`src/rtl/noc_pkg.sv`:
```
// Shared constants and types for the virtual-channel link transmitter.
package noc_pkg;

    localparam int NOC_DATA_W   = 16;
    localparam int NOC_NUM_VC   = 2;
    localparam int NOC_VC_DEPTH = 4;

    // Every credit counter is this wide, which caps the buffer depth at 15.
    localparam int CRED_W = 4;

    // Width of a VC index; a single VC still gets a one-bit tag.
    function automatic int idx_w(input int n);
        return (n > 1) ? $clog2(n) : 1;
    endfunction

    localparam int NOC_VC_W = idx_w(NOC_NUM_VC);

    // One link flit as it leaves the block.
    typedef struct packed {
        logic [NOC_DATA_W-1:0] data;
        logic [NOC_VC_W-1:0]   vc_id;
    } flit_t;

endpackage

```
`src/rtl/noc_rr_arb.sv`:
```
// Round-robin arbiter: the search starts just after the last granted requester.
module noc_rr_arb
    import noc_pkg::*;
#(
    parameter int N = 2
) (
    input  logic         clk,
    input  logic         rst,
    input  logic [N-1:0] req,
    input  logic         advance,
    output logic [N-1:0] grant
);

    localparam int IDX_W = idx_w(N);

    logic [IDX_W-1:0] ptr_q, ptr_d;
    logic [IDX_W-1:0] sel;
    logic             found;

    // Pick the first requester after the pointer; move the pointer only when a grant is consumed.
    always_comb begin
        grant = '0;
        found = 1'b0;
        sel   = ptr_q;
        for (int i = 1; i <= N; i++) begin
            if (!found && req[(int'(ptr_q) + i) % N]) begin
                found = 1'b1;
                grant[(int'(ptr_q) + i) % N] = 1'b1;
                sel = IDX_W'((int'(ptr_q) + i) % N);
            end
        end
        ptr_d = (advance && found) ? sel : ptr_q;
    end

    // Pointer register; resets to the last index so requester 0 wins first.
    always_ff @(posedge clk or negedge rst) begin
        if (!rst) ptr_q <= IDX_W'(N - 1);
        else      ptr_q <= ptr_d;
    end

endmodule

```
`src/rtl/noc_vc_tx.sv`:
```
// Credit-based multi-VC link transmitter: arbitrates per-VC sources onto one registered link.
module noc_vc_tx
    import noc_pkg::*;
#(
    parameter int DATA_W   = NOC_DATA_W,
    parameter int NUM_VC   = NOC_NUM_VC,
    parameter int VC_DEPTH = NOC_VC_DEPTH
) (
    input  logic                     clk,
    input  logic                     rst,
    input  logic [NUM_VC-1:0]        in_valid,
    input  logic [NUM_VC*DATA_W-1:0] in_data,
    output logic [NUM_VC-1:0]        in_ready,
    output logic                     enable,
    output logic [DATA_W-1:0]        data,
    output logic [idx_w(NUM_VC)-1:0] vc_id,
    input  logic [NUM_VC-1:0]        credit,
    output logic                     credit_err,
    output logic [NUM_VC*CRED_W-1:0] credit_cnt
);

    localparam int VC_W = idx_w(NUM_VC);
    localparam logic [CRED_W-1:0] DEPTH_C = CRED_W'(VC_DEPTH);

    logic [CRED_W-1:0] cnt_q [NUM_VC];
    logic [CRED_W-1:0] cnt_d [NUM_VC];
    logic              err_q, err_d;
    logic              enable_q, enable_d;
    logic [DATA_W-1:0] data_q, data_d;
    logic [VC_W-1:0]   vc_id_q, vc_id_d;

    logic [NUM_VC-1:0] req;
    logic [NUM_VC-1:0] grant;
    logic              advance;

    // A VC may compete only with a pending flit and a free downstream slot; nothing competes in reset.
    always_comb begin
        req = '0;
        for (int v = 0; v < NUM_VC; v++) begin
            req[v] = rst && in_valid[v] && (cnt_q[v] != '0);
        end
    end

    // Grants are only issued to valid requesters, so any grant is a handshake.
    assign in_ready = grant;
    assign advance  = |grant;

    noc_rr_arb #(.N(NUM_VC)) u_arb (
        .clk     (clk),
        .rst     (rst),
        .req     (req),
        .advance (advance),
        .grant   (grant)
    );

    // Credit bookkeeping: a send and a returned credit in one cycle cancel out.
    always_comb begin
        err_d = err_q;
        for (int v = 0; v < NUM_VC; v++) begin
            cnt_d[v] = cnt_q[v];
            if (grant[v] && !credit[v]) begin
                cnt_d[v] = cnt_q[v] - CRED_W'(1);
            end else if (!grant[v] && credit[v]) begin
                if (cnt_q[v] == DEPTH_C) err_d = 1'b1;
                else                     cnt_d[v] = cnt_q[v] + CRED_W'(1);
            end
        end
    end

    // Link output stage: capture the granted flit; payload and tag hold when idle.
    always_comb begin
        enable_d = advance;
        data_d   = data_q;
        vc_id_d  = vc_id_q;
        for (int v = 0; v < NUM_VC; v++) begin
            if (grant[v]) begin
                data_d  = in_data[v*DATA_W +: DATA_W];
                vc_id_d = VC_W'(v);
            end
        end
    end

    // State registers; the async reset drops the link strobe without waiting for an edge.
    always_ff @(posedge clk or negedge rst) begin
        if (!rst) begin
            for (int v = 0; v < NUM_VC; v++) cnt_q[v] <= DEPTH_C;
            err_q    <= 1'b0;
            enable_q <= 1'b0;
            data_q   <= '0;
            vc_id_q  <= '0;
        end else begin
            for (int v = 0; v < NUM_VC; v++) cnt_q[v] <= cnt_d[v];
            err_q    <= err_d;
            enable_q <= enable_d;
            data_q   <= data_d;
            vc_id_q  <= vc_id_d;
        end
    end

    // Flatten counters for the status port.
    always_comb begin
        credit_cnt = '0;
        for (int v = 0; v < NUM_VC; v++) credit_cnt[v*CRED_W +: CRED_W] = cnt_q[v];
    end

    assign enable     = enable_q;
    assign data       = data_q;
    assign vc_id      = vc_id_q;
    assign credit_err = err_q;

endmodule

```
`config.mk`:
```
export PLATFORM = asap7
export DESIGN_NAME = noc_vc_tx
export DESIGN_NICKNAME = d
export VERILOG_FILES = /design/src/rtl/noc_pkg.sv /design/src/rtl/noc_rr_arb.sv /design/src/rtl/noc_vc_tx.sv
export SDC_FILE = /design/constraint.sdc
export NUM_CORES = 1
export LEC_CHECK = 0
export BUFFER_PORTS_ARGS = -buffer_cell BUFx4_ASAP7_75t_R
export CORE_MARGIN = 1.2
export CORE_UTILIZATION = 30
export CORNER = BC
export DETAILED_ROUTE_END_ITERATION = 12
export PLACE_DENSITY = 0.54
export RECOVER_POWER = 50
export SYNTH_ARGS = -nofsm -noshare
export SYNTH_HDL_FRONTEND = slang
export SYNTH_SLANG_ARGS = --single-unit
```
`constraint.sdc`:
```
# times in ps, capacitances in fF
create_clock -name clk -period 240 [get_ports clk]
set_clock_uncertainty 10 [all_clocks]
set_input_delay 48 -clock clk [delete_from_list [all_inputs] [get_ports clk]]
set_output_delay 48 -clock clk [all_outputs]
set_load 2 [all_outputs]
```
`asap7_excerpts/config.mk`:
```
# Excerpt of asap7/config.mk
# A value set with ?= is a default, which the design's own settings replace.
export DONT_USE_CELLS          = *x1p*_ASAP7* *xp*_ASAP7*
export DONT_USE_CELLS          += SDF* ICG*
export PLACE_DENSITY ?= 0.60
export MIN_ROUTING_LAYER       ?= M2
export MIN_CLK_ROUTING_LAYER   ?= M4
export MAX_ROUTING_LAYER       ?= M7
```
`asap7_excerpts/tech.lef`:
```
# Excerpt of asap7/lef/asap7_tech_1x_201209.lef
LAYER M1
  TYPE ROUTING ;
  DIRECTION VERTICAL ;
  PITCH 0.036 ;
  WIDTH 0.018 ;
END M1
LAYER M2
  TYPE ROUTING ;
  DIRECTION HORIZONTAL ;
  WIDTH 0.018 ;
  PITCH 0.045 0.036 ;
END M2
LAYER M3
  TYPE ROUTING ;
  DIRECTION VERTICAL ;
  PITCH 0.036 ;
  WIDTH 0.018 ;
END M3
LAYER M4
  TYPE ROUTING ;
  DIRECTION HORIZONTAL ;
  PITCH 0.048 ;
  WIDTH 0.024 ;
END M4
LAYER M5
  TYPE ROUTING ;
  DIRECTION VERTICAL ;
  PITCH 0.048 ;
  WIDTH 0.024 ;
END M5
LAYER M6
  TYPE ROUTING ;
  DIRECTION HORIZONTAL ;
  PITCH 0.064 ;
  WIDTH 0.032 ;
END M6
LAYER M7
  TYPE ROUTING ;
  DIRECTION VERTICAL ;
  PITCH 0.064 ;
  WIDTH 0.032 ;
  TYPE ROUTING ;
  DIRECTION VERTICAL ;
END M7
# Excerpt of asap7/lef/asap7sc7p5t_28_R_1x_220121a.lef
SITE asap7sc7p5t
  CLASS CORE ;
  SIZE 0.054 BY 0.270 ;
END asap7sc7p5t
```
`asap7_excerpts/setRC.tcl`:
```
# Excerpt of asap7/setRC.tcl
# Resistance in kohm and capacitance in fF, per um of wire. Final timing uses extracted values instead.
set_layer_rc -layer M2 -resistance 4.62311E-02 -capacitance 1.84542E-01
set_layer_rc -layer M3 -resistance 3.63251E-02 -capacitance 1.53955E-01
set_layer_rc -layer M4 -resistance 2.03083E-02 -capacitance 1.89434E-01
set_layer_rc -layer M5 -resistance 1.93005E-02 -capacitance 1.71593E-01
set_layer_rc -layer M6 -resistance 1.18619E-02 -capacitance 1.76146E-01
set_layer_rc -layer M7 -resistance 1.25311E-02 -capacitance 1.47030E-01
set_wire_rc -signal -resistance 3.23151E-02 -capacitance 1.73323E-01
set_wire_rc -clock -resistance 5.13971E-02 -capacitance 1.44549E-01
```
`asap7_excerpts/cells.lib`:
```
/* Excerpt of the cell library that the flow read, with its values unchanged. It holds, for a
   selection of cell families, the type with the most total area after synthesis of run 1. It also
   covers part of the worst setup path after synthesis of run 1. Some of that path's arcs have their
   delay table, in full. Of an arc's conditions, only those that set its delay on the path are kept.
   Further tables are examples, with their first few index points only. Units and nominal
   conditions, the same in each file, are given once. Everything else is left out. */
/* asap7/lib/NLDM/asap7sc7p5t_AO_RVT_FF_nldm_211120.lib.gz */
library (asap7sc7p5t_AO_RVT_FF_nldm_211120) {
  delay_model : table_lookup;
  capacitive_load_unit (1,ff);
  leakage_power_unit : "1pW";
  time_unit : "1ps";
  voltage_unit : "1V";
  input_threshold_pct_fall : 50;
  input_threshold_pct_rise : 50;
  nom_temperature : 0;
  nom_voltage : 0.77;
  output_threshold_pct_fall : 50;
  output_threshold_pct_rise : 50;
  slew_lower_threshold_pct_fall : 10;
  slew_lower_threshold_pct_rise : 10;
  slew_upper_threshold_pct_fall : 90;
  slew_upper_threshold_pct_rise : 90;
  operating_conditions (PVT_0P77V_0C) {
    process : 1;
    temperature : 0;
    voltage : 0.77;
  }
  cell (AO221x1_ASAP7_75t_R) {
    area : 0.1458;
    leakage_power () {
      value : 77.6341;
    }
    pin (Y) {
      direction : output;
      function : "(A1 * A2) + (B1 * B2) + (C)";
    }
    pin (A1) {
      direction : input;
      capacitance : 0.524398;
    }
    pin (A2) {
      direction : input;
      capacitance : 0.490212;
    }
    pin (B1) {
      direction : input;
      capacitance : 0.570435;
    }
    pin (B2) {
      direction : input;
      capacitance : 0.537586;
    }
    pin (C) {
      direction : input;
      capacitance : 0.534412;
    }
  }
}
/* asap7/lib/NLDM/asap7sc7p5t_INVBUF_RVT_FF_nldm_220122.lib.gz */
library (asap7sc7p5t_INVBUF_RVT_FF_nldm_211120) {
  lu_table_template (delay_template_7x7_x1) {
    variable_1 : input_net_transition;
    variable_2 : total_output_net_capacitance;
  }
  cell (INVx1_ASAP7_75t_R) {
    area : 0.04374;
    leakage_power () {
      value : 32.6162;
    }
    pin (Y) {
      direction : output;
      function : "!A";
      timing () {
        related_pin : "A";
        timing_sense : negative_unate;
        timing_type : combinational;
        cell_fall (delay_template_7x7_x1) {
          index_1 ("5, 10, 20, 40, 80, 160, 320");
          index_2 ("0.72, 1.44, 2.88, 5.76, 11.52, 23.04, 46.08");
          values ( \
            "4.69356, 6.37879, 9.72935, 16.3992, 29.7051, 56.2699, 109.458", \
            "5.91043, 7.93671, 11.3697, 17.9746, 31.2557, 57.8164, 110.967", \
            "7.4414, 10.1602, 14.3589, 21.2492, 34.4354, 61.0358, 114.182", \
            "9.35102, 13.0167, 18.6943, 27.2499, 40.9069, 67.4718, 120.526", \
            "11.6061, 16.525, 24.021, 35.6269, 53.035, 80.1167, 133.667", \
            "14.0438, 20.6049, 30.6629, 45.8437, 69.4384, 104.651, 159.314", \
            "15.9662, 24.7547, 38.2493, 58.9832, 90.5531, 137.12, 207.424" \
          );
        }
      }
    }
    pin (A) {
      direction : input;
      capacitance : 0.683716;
    }
  }
}
/* asap7/lib/NLDM/asap7sc7p5t_SIMPLE_RVT_FF_nldm_211120.lib.gz */
library (asap7sc7p5t_SIMPLE_RVT_FF_nldm_250407) {
  lu_table_template (delay_template_7x7) {
    variable_1 : input_net_transition;
    variable_2 : total_output_net_capacitance;
  }
  cell (AND3x1_ASAP7_75t_R) {
    area : 0.08748;
    cell_leakage_power : 64.4823;
    leakage_power () {
      value : 64.4823;
    }
    pin (Y) {
      direction : output;
      function : "(A * B * C)";
    }
    pin (A) {
      direction : input;
      capacitance : 0.653322;
    }
    pin (B) {
      direction : input;
      capacitance : 0.612447;
    }
    pin (C) {
      direction : input;
      capacitance : 0.645417;
    }
  }
  cell (FAx1_ASAP7_75t_R) {
    area : 0.20412;
    pin (CON) {
      direction : output;
      function : "(!A * !B) + (!A * !CI) + (!B * !CI)";
    }
    pin (SN) {
      direction : output;
      function : "(A * B * !CI) + (A * !B * CI) + (!A * B * CI) + (!A * !B * !CI)";
      timing () {
        related_pin : "CON";
        timing_sense : negative_unate;
        timing_type : combinational_rise;
        when : "(!A * !B * CI)";
        cell_rise (delay_template_7x7) {
          index_1 ("5, 10, 20, 40, 80, 160, 320");
          index_2 ("0.72, 1.44, 2.88, 5.76, 11.52, 23.04, 46.08");
          values ( \
            "8.37064, 11.2409, 16.8314, 27.8786, 49.8797, 93.8211, 181.665", \
            "9.98035, 12.8611, 18.4918, 29.5638, 51.5913, 95.5521, 183.401", \
            "12.8218, 16.15, 21.8342, 32.9483, 55.0037, 98.9777, 186.85", \
            "16.6515, 21.0538, 28.2091, 39.7575, 61.8768, 105.893, 193.825", \
            "21.8325, 27.6352, 37.2531, 52.181, 75.6198, 119.698, 207.678", \
            "29.0808, 36.6809, 49.4258, 69.3199, 100.054, 147.357, 235.385", \
            "39.6029, 49.5919, 66.1028, 92.4013, 133.344, 195.7, 290.761" \
          );
        }
      }
    }
    pin (A) {
      direction : input;
      capacitance : 2.04328;
    }
    pin (B) {
      direction : input;
      capacitance : 2.24198;
    }
    pin (CI) {
      direction : input;
      capacitance : 1.65129;
    }
  }
}
/* asap7/lib/NLDM/asap7sc7p5t_SEQ_RVT_FF_nldm_220123.lib */
library (asap7sc7p5t_SEQ_RVT_FF_nldm_220123) {
  power_lut_template (passive_power_template_7x1) {
    variable_1 : input_transition_time;
  }
  cell (DFFASRHQNx1_ASAP7_75t_R) {
    area : 0.37908;
    leakage_power () {
      value : 190.671;
    }
    pin (QN) {
      direction : output;
      function : "IQN";
    }
    pin (CLK) {
      direction : input;
      capacitance : 0.503152;
      internal_power () {
        when : "(!D * !RESETN * !SETN * !QN)";
        rise_power (passive_power_template_7x1) {
          index_1 ("5, 10, 20");
          values ( \
            "0.3345, 0.32966, 0.324972" \
          );
        }
      }
    }
    pin (D) {
      direction : input;
      capacitance : 0.623429;
    }
    pin (RESETN) {
      direction : input;
      capacitance : 0.802909;
    }
    pin (SETN) {
      direction : input;
      capacitance : 1.16446;
    }
    ff (IQN,IQNN) {
      clear : "!SETN";
      clocked_on : "CLK";
      next_state : "!D";
      preset : "!RESETN";
    }
  }
}
```
# Cells and area after synthesis of run 1, for the excerpt's cell types
[synth_cell_usage]
columns = ["cell_type", "count", "total_area_um2"]
rows = [
  ["DFFASRHQNx1", 28, 10.614],
  ["AO221x1", 17, 2.479],
  ["AND3x1", 19, 1.662],
  ["INVx1", 36, 1.575],
  ["FAx1", 2, 0.408],
  ["types not in the excerpt (27)", 61, 6.619],
  ["all cells", 163, 23.357],
]

# Worst setup path after synthesis of run 1, arc by arc
# No wires, ideal clock.
[synth_launch]
kind = "register to register"
launch_clock_arrival_ps = 0.0
[synth_path_arcs]
columns = ["cell_type", "pins", "edges", "input_transition_ps", "output_load_fF", "cell_delay_ps"]
rows = [
  ["DFFASRHQNx1", "CLK -> QN", "rise -> rise", 0.0, 5.02, 52.0],
  ["AND4x2", "D -> Y", "rise -> rise", 39.6, 2.51, 32.0],
  ["OR3x2", "B -> Y", "rise -> rise", 15.7, 1.86, 15.7],
  ["AND3x1", "C -> Y", "rise -> rise", 9.1, 1.33, 19.9],
  ["BUFx6f", "A -> Y", "rise -> rise", 12.8, 5.19, 14.8],
  ["FAx1", "CI -> CON", "rise -> fall", 8.7, 3.17, 22.3],
  ["FAx1", "CON -> SN", "fall -> rise", 41.9, 0.68, 16.7],
  ["INVx1", "A -> Y", "rise -> fall", 28.4, 1.27, 10.6],
  ["OR3x1", "A -> Y", "fall -> fall", 12.9, 0.43, 19.0],
  ["OA211x2", "B -> Y", "fall -> fall", 7.2, 0.63, 24.7],
  ["AO21x1", "B -> Y", "fall -> fall", 9.2, 0.62, 15.6],
]
[synth_path_end]
arrival_ps = 243.4
required_time_ps = 224.7
setup_slack_ps = -18.7

==> results_dict.tcl, run 1 <==
set metrics [dict create \
    drive_above_1_share 0.415 \
    layout_commonest_cell "BUFx4" \
    wl_m2_um 238 \
    crit_cells 8 \
    area_growth_syn_to_layout_pct 50.6 \
    drc 0 \
    cp_max_fo 3 \
    rows 32 \
    yosysWarningCount 1 \
    vias_per_cell 5.86 \
    cts.path.max_buffers 2 \
    yosysTopAreaCell "DFFASRHQNx1" \
    synthTopCellsByArea "DFFASRHQNx1 (45%), AO221x1 (11%), AND3x1 (7.1%)" \
    worstPathArrival_ps 263 \
    dpl.hpwl_um 439 \
    gp_congestion 0.522 \
    design.die.area_um2 126 \
    drt.antenna.violating_nets 0 \
    placedCellCount 329 \
    ys_seq_area_frac 0.454 \
    slowest_delay_ps 48 \
    pre_cts_ws_ps -1.68 \
    worst_pin_slew_ps 57.7 \
    ctsHoldBuffers 0 \
    avgSynthCellArea_um2 0.143 \
    firstDrtPassIters 4 \
    cts_buffers 3 \
    grt_pass1_wl_um 923 \
    antennaDiodeCount 0 \
    hold_viol 0 \
    cp_data_required_time_ps 267 \
    final_nets 318 \
    finalSetupTns_ps 0 \
    cts.sinks 28 \
    finalCriticalPeriod_ps 236 \
    grt_use_total 0.0577 \
    cts_root_buffer "BUFx2" \
    max_clock_freq_mhz 4230 \
    status "finished, final reports clean" \
    die_w_um 11.2 \
    synth_seq_cells 28 \
    leakage_nw 17.9 \
    clkTransAtPathRegs_ps 37 \
    critPathLaunch "credit_cnt[2]" \
    drt-total-wl_um 597 \
    finalCritPeriodShare 0.985 \
    die_h_um 11.2 \
    initial_core_util 0.309 \
    clk_latency_ps 40 \
    synth_cells 163 \
    cap_viol_max_count 0 \
    overflow 0 \
    utilization 0.465 \
    synth_cell_types 32 \
    fillerInstances 407 \
    io-pin-count 67 \
    final_max_slew_viol_count 0 \
    io_buffers 66 \
    p_per_area_nw_per_um2 28200 \
    wl_m3_um 268 \
    placed_area_um2 33.9 \
    crit_buf_inv 1 \
    fin_ws_ps 3.66 \
    synthesis.area_um2 23.4 \
    cts_tree "done" \
    dr.first_iter.drc_count 76 \
    final_cell_area_um2 35.2 \
    irDropWorstVdd_mv 4.30 \
    setup_viol 0 \
    path_delay_family "simple AND/OR/NAND/NOR gates" \
    core_area_um2 75.6 \
    reg2reg_from "credit_cnt[2]" \
    crit_chain "AND4x2, OR3x2, AND3x2, FAx1, INVx1, OR3x1, OA211x2, AO21x1" \
    timing.rr.end "credit_cnt[5]" \
    r2r_setup_slack_ps 4 \
    slew_headroom 0.820 \
    grt_max_degree 19 \
    end_kind "register" \
    num_vias 1999 \
    rsz0062_at_grt "yes" \
    critPathLaunchType "register" \
    synth_top_cell_area_share 0.454 \
    grt_pass1_vias 1906 \
    cp_slowest_cell "DFFASRHQNx1" \
    crit_type "register to register" \
    reg2regPathDepth 8 \
    cp-endpoint "credit_cnt[5]" \
    layout_common_cells "BUFx4 (65), INVx1 (35), DFFASRHQNx1 (28), TIEHIx1 (28), BUFx3 (20)" \
    wl_m4_um 56 \
    final_cells 341 \
    cts_max_level 1 \
    min_path_type "input port to asynchronous set/reset pin" \
    routedWlPerCell_um 1.75 \
]
layout make-up:
cell class | count | area [um2] | share of cell area
sequential | 28 | 10.6 | 0.302
inverter | 36 | 1.59 | 0.0452
clock buffer | 4 | 0.394 | 0.0112
timing repair buffer | 93 | 9.16 | 0.260
tie | 28 | 1.22 | 0.0348
multi-input combinational | 88 | 10.3 | 0.294
tap | 64 | 1.87 | 0.0530
per-stage QoR:
step / hold WS (ps) / power, mW
5_1_grt: 12.0 / 1.03
3_5_place_dp: 29.7 / 0.881
3_3_place_gp: 29.5 / 0.882
4_1_cts: 9.52 / 0.994
6_report: 13.6 / 0.993
2_1_floorplan: 12.2 / 0.665
per-layer routing:
metal | track usage | part of all wire | vias up
M1 | - | - | 754
M2 | 0.134 | 0.40 | 1086
M3 | 0.110 | 0.45 | 125
M4 | 0.0170 | 0.094 | 34
M5 | 0.0206 | 0.055 | 0
M6 | 0 | 0 | 0
M7 | 0 | 0 | -
flip-flops by register name, indices dropped and copies added (netlist names):
register and cells:
vc_id 1, u_arb.ptr_q 1, credit_cnt 8, enable 1
credit_err 1, data 16
what timing repair did:
item	in CTS	in global routing
setup endpoints to repair	2	4
endpoints found under the hold margin	0	0
setup buffers	4	3
pin swaps	1	8
gates cloned	1	0
resized for setup	3	3
cells in the mapped netlist (all sizes together):
library cell / number
INV: 36
DFFASRHQN: 28
AND3: 19
AO221: 17
BUF: 10
OR3: 7
NAND2: 6
AO21: 5
AND2: 3
AND4: 3
AOI21: 3
NOR3: 3
OA21: 3
XNOR2: 3
AO32: 2
FA: 2
NAND3: 2
NOR2: 2
OAI21: 2
AOI22: 1
OA211: 1
OA221: 1
OR2: 1
OR4: 1
OR5: 1
TIEHI: 1
logic make-up after synthesis:
logic type	synth area share
other	0.00187
AO/OA/AOI/OAI	0.194
AND/OR/NAND/NOR	0.200
buffers and inverters	0.110
adder cells (fa/ha/maj)	0.0175
XOR/XNOR	0.0212
flip-flops	0.454
power by group:
group,total (mW),switching [mW],internal (mW)
Combinational,0.603,0.277,0.326
Sequential,0.301,0.0342,0.267
Clock,0.0886,0.0525,0.0360
Total,0.993,0.364,0.629
worst min-delay path by stage:
stage	from	slack [ps]	depth (start not counted)	endpoint
after floorplan	rst	12	0	credit_cnt[2]
after global placement	vc_id	30	1	vc_id
after detailed placement	vc_id	30	1	vc_id
after CTS	rst	10	2	data[7]
after global routing	in_data[7]	12	2	data[7]
final	rst	14	2	data[7]
No activity file was read; power rests on OpenSTA's default activity.
==> inputs of run 2 (changes only) <==
--- a/config.mk
+++ b/config.mk
@@ -6,11 +6,13 @@
 export NUM_CORES = 1
 export LEC_CHECK = 0
 export BUFFER_PORTS_ARGS = -buffer_cell BUFx4_ASAP7_75t_R
+export CELL_PAD_IN_SITES_DETAIL_PLACEMENT = 1
+export CELL_PAD_IN_SITES_GLOBAL_PLACEMENT = 2
 export CORE_MARGIN = 1.2
-export CORE_UTILIZATION = 30
+export CORE_UTILIZATION = 28
 export CORNER = BC
 export DETAILED_ROUTE_END_ITERATION = 12
-export PLACE_DENSITY = 0.54
+export PLACE_DENSITY = 0.74
 export RECOVER_POWER = 50
 export SYNTH_ARGS = -nofsm -noshare
 export SYNTH_HDL_FRONTEND = slang
==> run 2 against run 1 <==
Sequential power hardly changed; cell count increased by 1.2%; first-iteration DRC count unchanged; total power decreased by 0.55%; combinational power up 2%; worst hold slack better by 2.8 ps; die area increased by 5.6%; fmax increased by 1.1%; register-to-register slack gained 2 ps; cell area is 0.41% higher; setup slack better by 2.5 ps; critical endpoint unchanged; largest power group unchanged.
==> results_dict.tcl, run 2 (same netlist as run 1, synthesis figures left out) <==
set metrics [dict create \
    status "finished, final reports clean" \
    cts.path.max_buffers 2 \
    design.die.area_um2 133 \
    final_nets 321 \
    routedWlPerCell_um 1.85 \
    cts_buffers 3 \
    clk_latency_ps 38 \
    drt.antenna.violating_nets 0 \
    cts_tree "done" \
    finalCriticalPeriod_ps 234 \
    final_cell_area_um2 35.3 \
    pre_cts_ws_ps -4.67 \
    initial_core_util 0.289 \
    dpl.hpwl_um 478 \
    drc 0 \
    hold_viol 0 \
    overflow 0 \
    critPathLaunchType "register" \
    antennaDiodeCount 0 \
    cp_data_required_time_ps 267 \
    final_max_slew_viol_count 0 \
    crit_type "register to register" \
    finalSetupTns_ps 0 \
    cts_max_level 1 \
    finalPower_mw 0.987 \
    worstPathArrival_ps 261 \
    cap_viol_max_count 0 \
    num_vias 2024 \
    rsz0062_at_grt "yes" \
    fin_ws_ps 6.16 \
    placed_area_um2 34.0 \
    io_buffers 66 \
    p_per_area_nw_per_um2 27900 \
    vias_per_cell 5.87 \
    fillerInstances 556 \
    largest_register_ffs 16 \
    grt_max_degree 23 \
    gp_congestion 0.520 \
    slew_headroom 0.761 \
    cp_max_fo 3 \
    firstDrtPassIters 5 \
    end_kind "register" \
    critPathLaunch "credit_cnt[3]" \
    layout_common_cells "BUFx4 (64), INVx1 (35), DFFASRHQNx1 (28), TIEHIx1 (28), BUFx3 (23)" \
    layout_commonest_cell "BUFx4" \
    holdWs_ps 16.4 \
    rows 33 \
    worst_pin_slew_ps 76.6 \
    min_path_type "input port to register" \
    clkTransAtPathRegs_ps 34 \
    reg2reg_from "credit_cnt[3]" \
    irDropWorstVdd_mv 4.07 \
    cts.sinks 28 \
    io-pin-count 67 \
    hp-start "in_data[2]" \
    drive_above_1_share 0.416 \
    leakage_nw 18.0 \
    max_clock_freq_mhz 4280 \
    area_growth_syn_to_layout_pct 51.2 \
    core_area_um2 80.8 \
    die_h_um 11.5 \
    cts_root_buffer "BUFx2" \
    die_w_um 11.5 \
    finalCritPeriodShare 0.974 \
    grt_pass1_vias 2009 \
    drt-total-wl_um 638 \
    grt_pass1_wl_um 1010 \
    dr.first_iter.drc_count 76 \
    setup_viol 0 \
    grt_use_total 0.0582 \
]
run 2: cell count changes in the layout (fill, tap and decap cells not counted), sizes merged:
| cell | before | now |
|---|---|---|
| BUF | 97 | 99 |
run 2: metal layers:
layer | global-route usage | wire length, um
M2 | 0.134 | 263
M3 | 0.111 | 288
M4 | 0.0193 | 48
M5 | 0.0215 | 38
M6 | 0 | 0
M7 | 0 | 0
run 2: report_power, final:
group          switching [mW]  total, mW  leakage [nW]  internal, mW
clock                  0.0510     0.0683         0.130        0.0173
combinational           0.281      0.617          14.6         0.336
sequential             0.0351      0.302          3.26         0.267
total                   0.367      0.987          18.0         0.620
run 2: final cells by class:
class | count | area, um2 | area share
multi-input combinational | 88 | 10.3 | 0.292
clock buffer | 3 | 0.219 | 0.00619
timing repair buffer | 96 | 9.43 | 0.267
tap | 66 | 1.92 | 0.0545
inverter | 36 | 1.59 | 0.0450
sequential | 28 | 10.6 | 0.300
tie | 28 | 1.22 | 0.0347
run 2: worst max-delay path, cell delays in order, from the launching register on:
cell and delay [ps]:
DFFASRHQNx1 48, AND4x2 29, OR3x2 15, AND3x1 23
FAx1 37, INVx1 11, OR3x1 19, OA211x2 25
AO21x1 16
run 2: final timing paths:
check | slack (ps) | depth (start not counted) | to
worst max-delay path | 6 | 8 | credit_cnt[5]
worst min-delay path | 16 | 2 | data[2]
worst max register to register | 6 | 8 | credit_cnt[5]
worst min register to register | 29 | 1 | vc_id
max in group asynchronous | 157 | 2 | u_arb.ptr_q
min in group asynchronous | 24 | 2 | vc_id
run 2: repair_timing:
action / 4_1_cts / 5_1_grt
pin swaps: 1 / 7
resized for setup: 1 / 5
hold buffers: 0 / 0
cloned: 1 / 0
endpoints found under the setup margin: 2 / 4
setup buffers: 4 / 5
run 2: stage by stage:
step	std cells	utilization
after CTS	340	0.429
after global routing	345	0.437
after detailed placement	332	0.421
final	345	0.437
after floorplan	190	-
after global placement	332	0.421
==> inputs of run 3 (changes only) <==
--- a/config.mk
+++ b/config.mk
@@ -8,7 +8,7 @@
 export BUFFER_PORTS_ARGS = -buffer_cell BUFx4_ASAP7_75t_R
 export CELL_PAD_IN_SITES_DETAIL_PLACEMENT = 1
 export CELL_PAD_IN_SITES_GLOBAL_PLACEMENT = 2
-export CORE_MARGIN = 1.2
+export CORE_MARGIN = 1
 export CORE_UTILIZATION = 28
 export CORNER = BC
 export DETAILED_ROUTE_END_ITERATION = 12
==> run 3 against run 2 <==
Core utilization is 0.18 points lower; clock-buffer cell count increased by 1; fmax is 0.58% higher; sequential share of layout area rose by 0.12 points; total power grew 1.4%; global-route usage increased by 0.50 points; die area down 6.8%; via count about the same; combinational power shrank 1%.
==> results_dict.tcl, run 3 (same netlist as run 1, synthesis figures left out) <==
set metrics [dict create \
    status "finished, final reports clean" \
    io-pin-count 67 \
    path_delay_family "simple AND/OR/NAND/NOR gates" \
    layout_common_cells "BUFx4 (65), INVx1 (35), DFFASRHQNx1 (28), TIEHIx1 (28), BUFx3 (21)" \
    placed_area_um2 33.8 \
    cts_tree "done" \
    dr.first_iter.drc_count 75 \
    min_path_type "input port to asynchronous set/reset pin" \
    crit_type "register to register" \
    cts_root_buffer "BUFx2" \
    cp_data_required_time_ps 257 \
    wl_m3_um 286 \
    grt_pass1_wl_um 980 \
    placedCellCount 330 \
    cts_max_level 1 \
    final_nets 317 \
    end_kind "register" \
    slowest_delay_ps 49 \
    grt_use_total 0.0632 \
    leakage_nw 17.9 \
    io_buffers 66 \
    clk_latency_ps 39 \
    cap_viol_max_count 0 \
    dpl.hpwl_um 458 \
    seq_power_share 0.299 \
    drc 0 \
    switchingPower_mw 0.368 \
    final_cells 342 \
    final_max_slew_viol_count 0 \
    routedWlPerCell_um 1.83 \
    worst_pin_slew_ps 89.3 \
    die_w_um 11.1 \
    crit_buf_inv 2 \
    multi_input_area_um2 10.3 \
    seqCellArea_um2 10.6 \
    final_cell_area_um2 35.2 \
    clkPwrFrac 0.090 \
    cts.sinks 28 \
    rows 33 \
    finalSetupTns_ps 0 \
    area_growth_syn_to_layout_pct 50.6 \
    fillerInstances 554 \
    slew_headroom 0.721 \
    overflow 0 \
    layout_commonest_cell "BUFx4" \
    clkTransAtPathRegs_ps 35 \
    antennaDiodeCount 0 \
    wl_m4_um 37 \
    finalCriticalPeriod_ps 232 \
    p_sw_frac 0.368 \
    core_area_um2 80.8 \
    grt_pass1_vias 2048 \
    grt_max_degree 26 \
    die_h_um 11.1 \
    p_int_mw 0.633 \
    worstPathArrival_ps 250 \
    crit_chain "AND4x2, OA221x2, BUFx6f, NAND2x2, INVx2, FAx1, OR4x1, OA21x2, XNOR2x2" \
    drive_above_1_share 0.413 \
    cp_max_fo 3 \
    utilization 0.435 \
    irDropWorstVdd_mv 5.17 \
    cts.path.max_buffers 2 \
    wl_m2_um 261 \
    drt-total-wl_um 626 \
    num_vias 2025 \
    design.die.area_um2 124 \
    firstDrtPassIters 4 \
    critPathLaunchType "register" \
    combPwrFrac 0.610 \
    finalCritPeriodShare 0.969 \
    cp_slowest_cell "DFFASRHQNx1" \
    p_per_area_nw_per_um2 28400 \
    cts_buffers 3 \
    drt.antenna.violating_nets 0 \
    gp_congestion 0.505 \
    max_clock_freq_mhz 4300 \
    initial_core_util 0.289 \
    vias_per_cell 5.92 \
    setup_viol 0 \
    rsz0062_at_grt "yes" \
    finalPower_mw 1.00 \
    largest_register_ffs 16 \
    hold_viol 0 \
    ctsHoldBuffers 0 \
]
[run 3: cell types whose count changed in the layout (fill, tap and decap cells not counted), sizes merged]
cell	previous run	this run
BUF	99	96
[run 3: power groups by stage]
stage                     combinational (mW)  clock (mW)  sequential, mW
after floorplan                        0.340           0           0.325
after global placement                 0.582           0           0.305
after detailed placement               0.584           0           0.305
after CTS                              0.601      0.0924           0.301
after global routing                   0.642      0.0973           0.304
final                                  0.611      0.0904           0.300
[run 3: worst paths after layout]
check | slack, ps | end | cells past startpoint | startpoint
min | 8 | credit_err | 2 | rst
min in group clk | 15 | data[2] | 2 | in_data[2]
max | 8 | credit_cnt[2] | 9 | credit_cnt[5]
max reg2reg | 8 | credit_cnt[2] | 9 | credit_cnt[5]
max in group asynchronous | 150 | credit_cnt[6] | 2 | rst
min reg2reg | 30 | vc_id | 1 | vc_id
[run 3: per-layer routing]
metal	global-route usage	part of all wire
M2	0.143	0.42
M3	0.120	0.46
M4	0.0186	0.059
M5	0.0275	0.064
M6	0	0
M7	0	0
[run 3: what timing repair did]
| action | in CTS | in global routing |
|---|---|---|
| setup buffers | 4 | 3 |
| endpoints found under the setup margin | 2 | 4 |
| gates cloned | 1 | 0 |
| resized for setup | 1 | 5 |
| pin swaps | 1 | 9 |
[run 3: area by class of cell]
| class | instances | area share |
|---|---|---|
| clock buffer | 4 | 0.0112 |
| inverter | 36 | 0.0452 |
| multi-input combinational | 88 | 0.294 |
| sequential | 28 | 0.302 |
| tap | 66 | 0.0547 |
| tie | 28 | 0.0348 |
| timing repair buffer | 92 | 0.259 |
[run 3: metrics by stage]
step / hold WS (ps) / setup WS [ps]
after floorplan: 12.2 / -18.7
after global placement: 29.6 / -0.622
after detailed placement: 30.2 / -4.13
after CTS: 4.87 / 1.36
after global routing: 5.18 / -0.766
final: 8.05 / 7.51
[run 3: worst reg2reg max path, stage by stage, from the launching register on]
cell and delay (ps):
DFFASRHQNx1 49, AND4x2 33, OA221x2 21, BUFx6f 14
NAND2x2 7, INVx2 9, FAx1 16, OR4x1 28
OA21x2 14, XNOR2x2 20
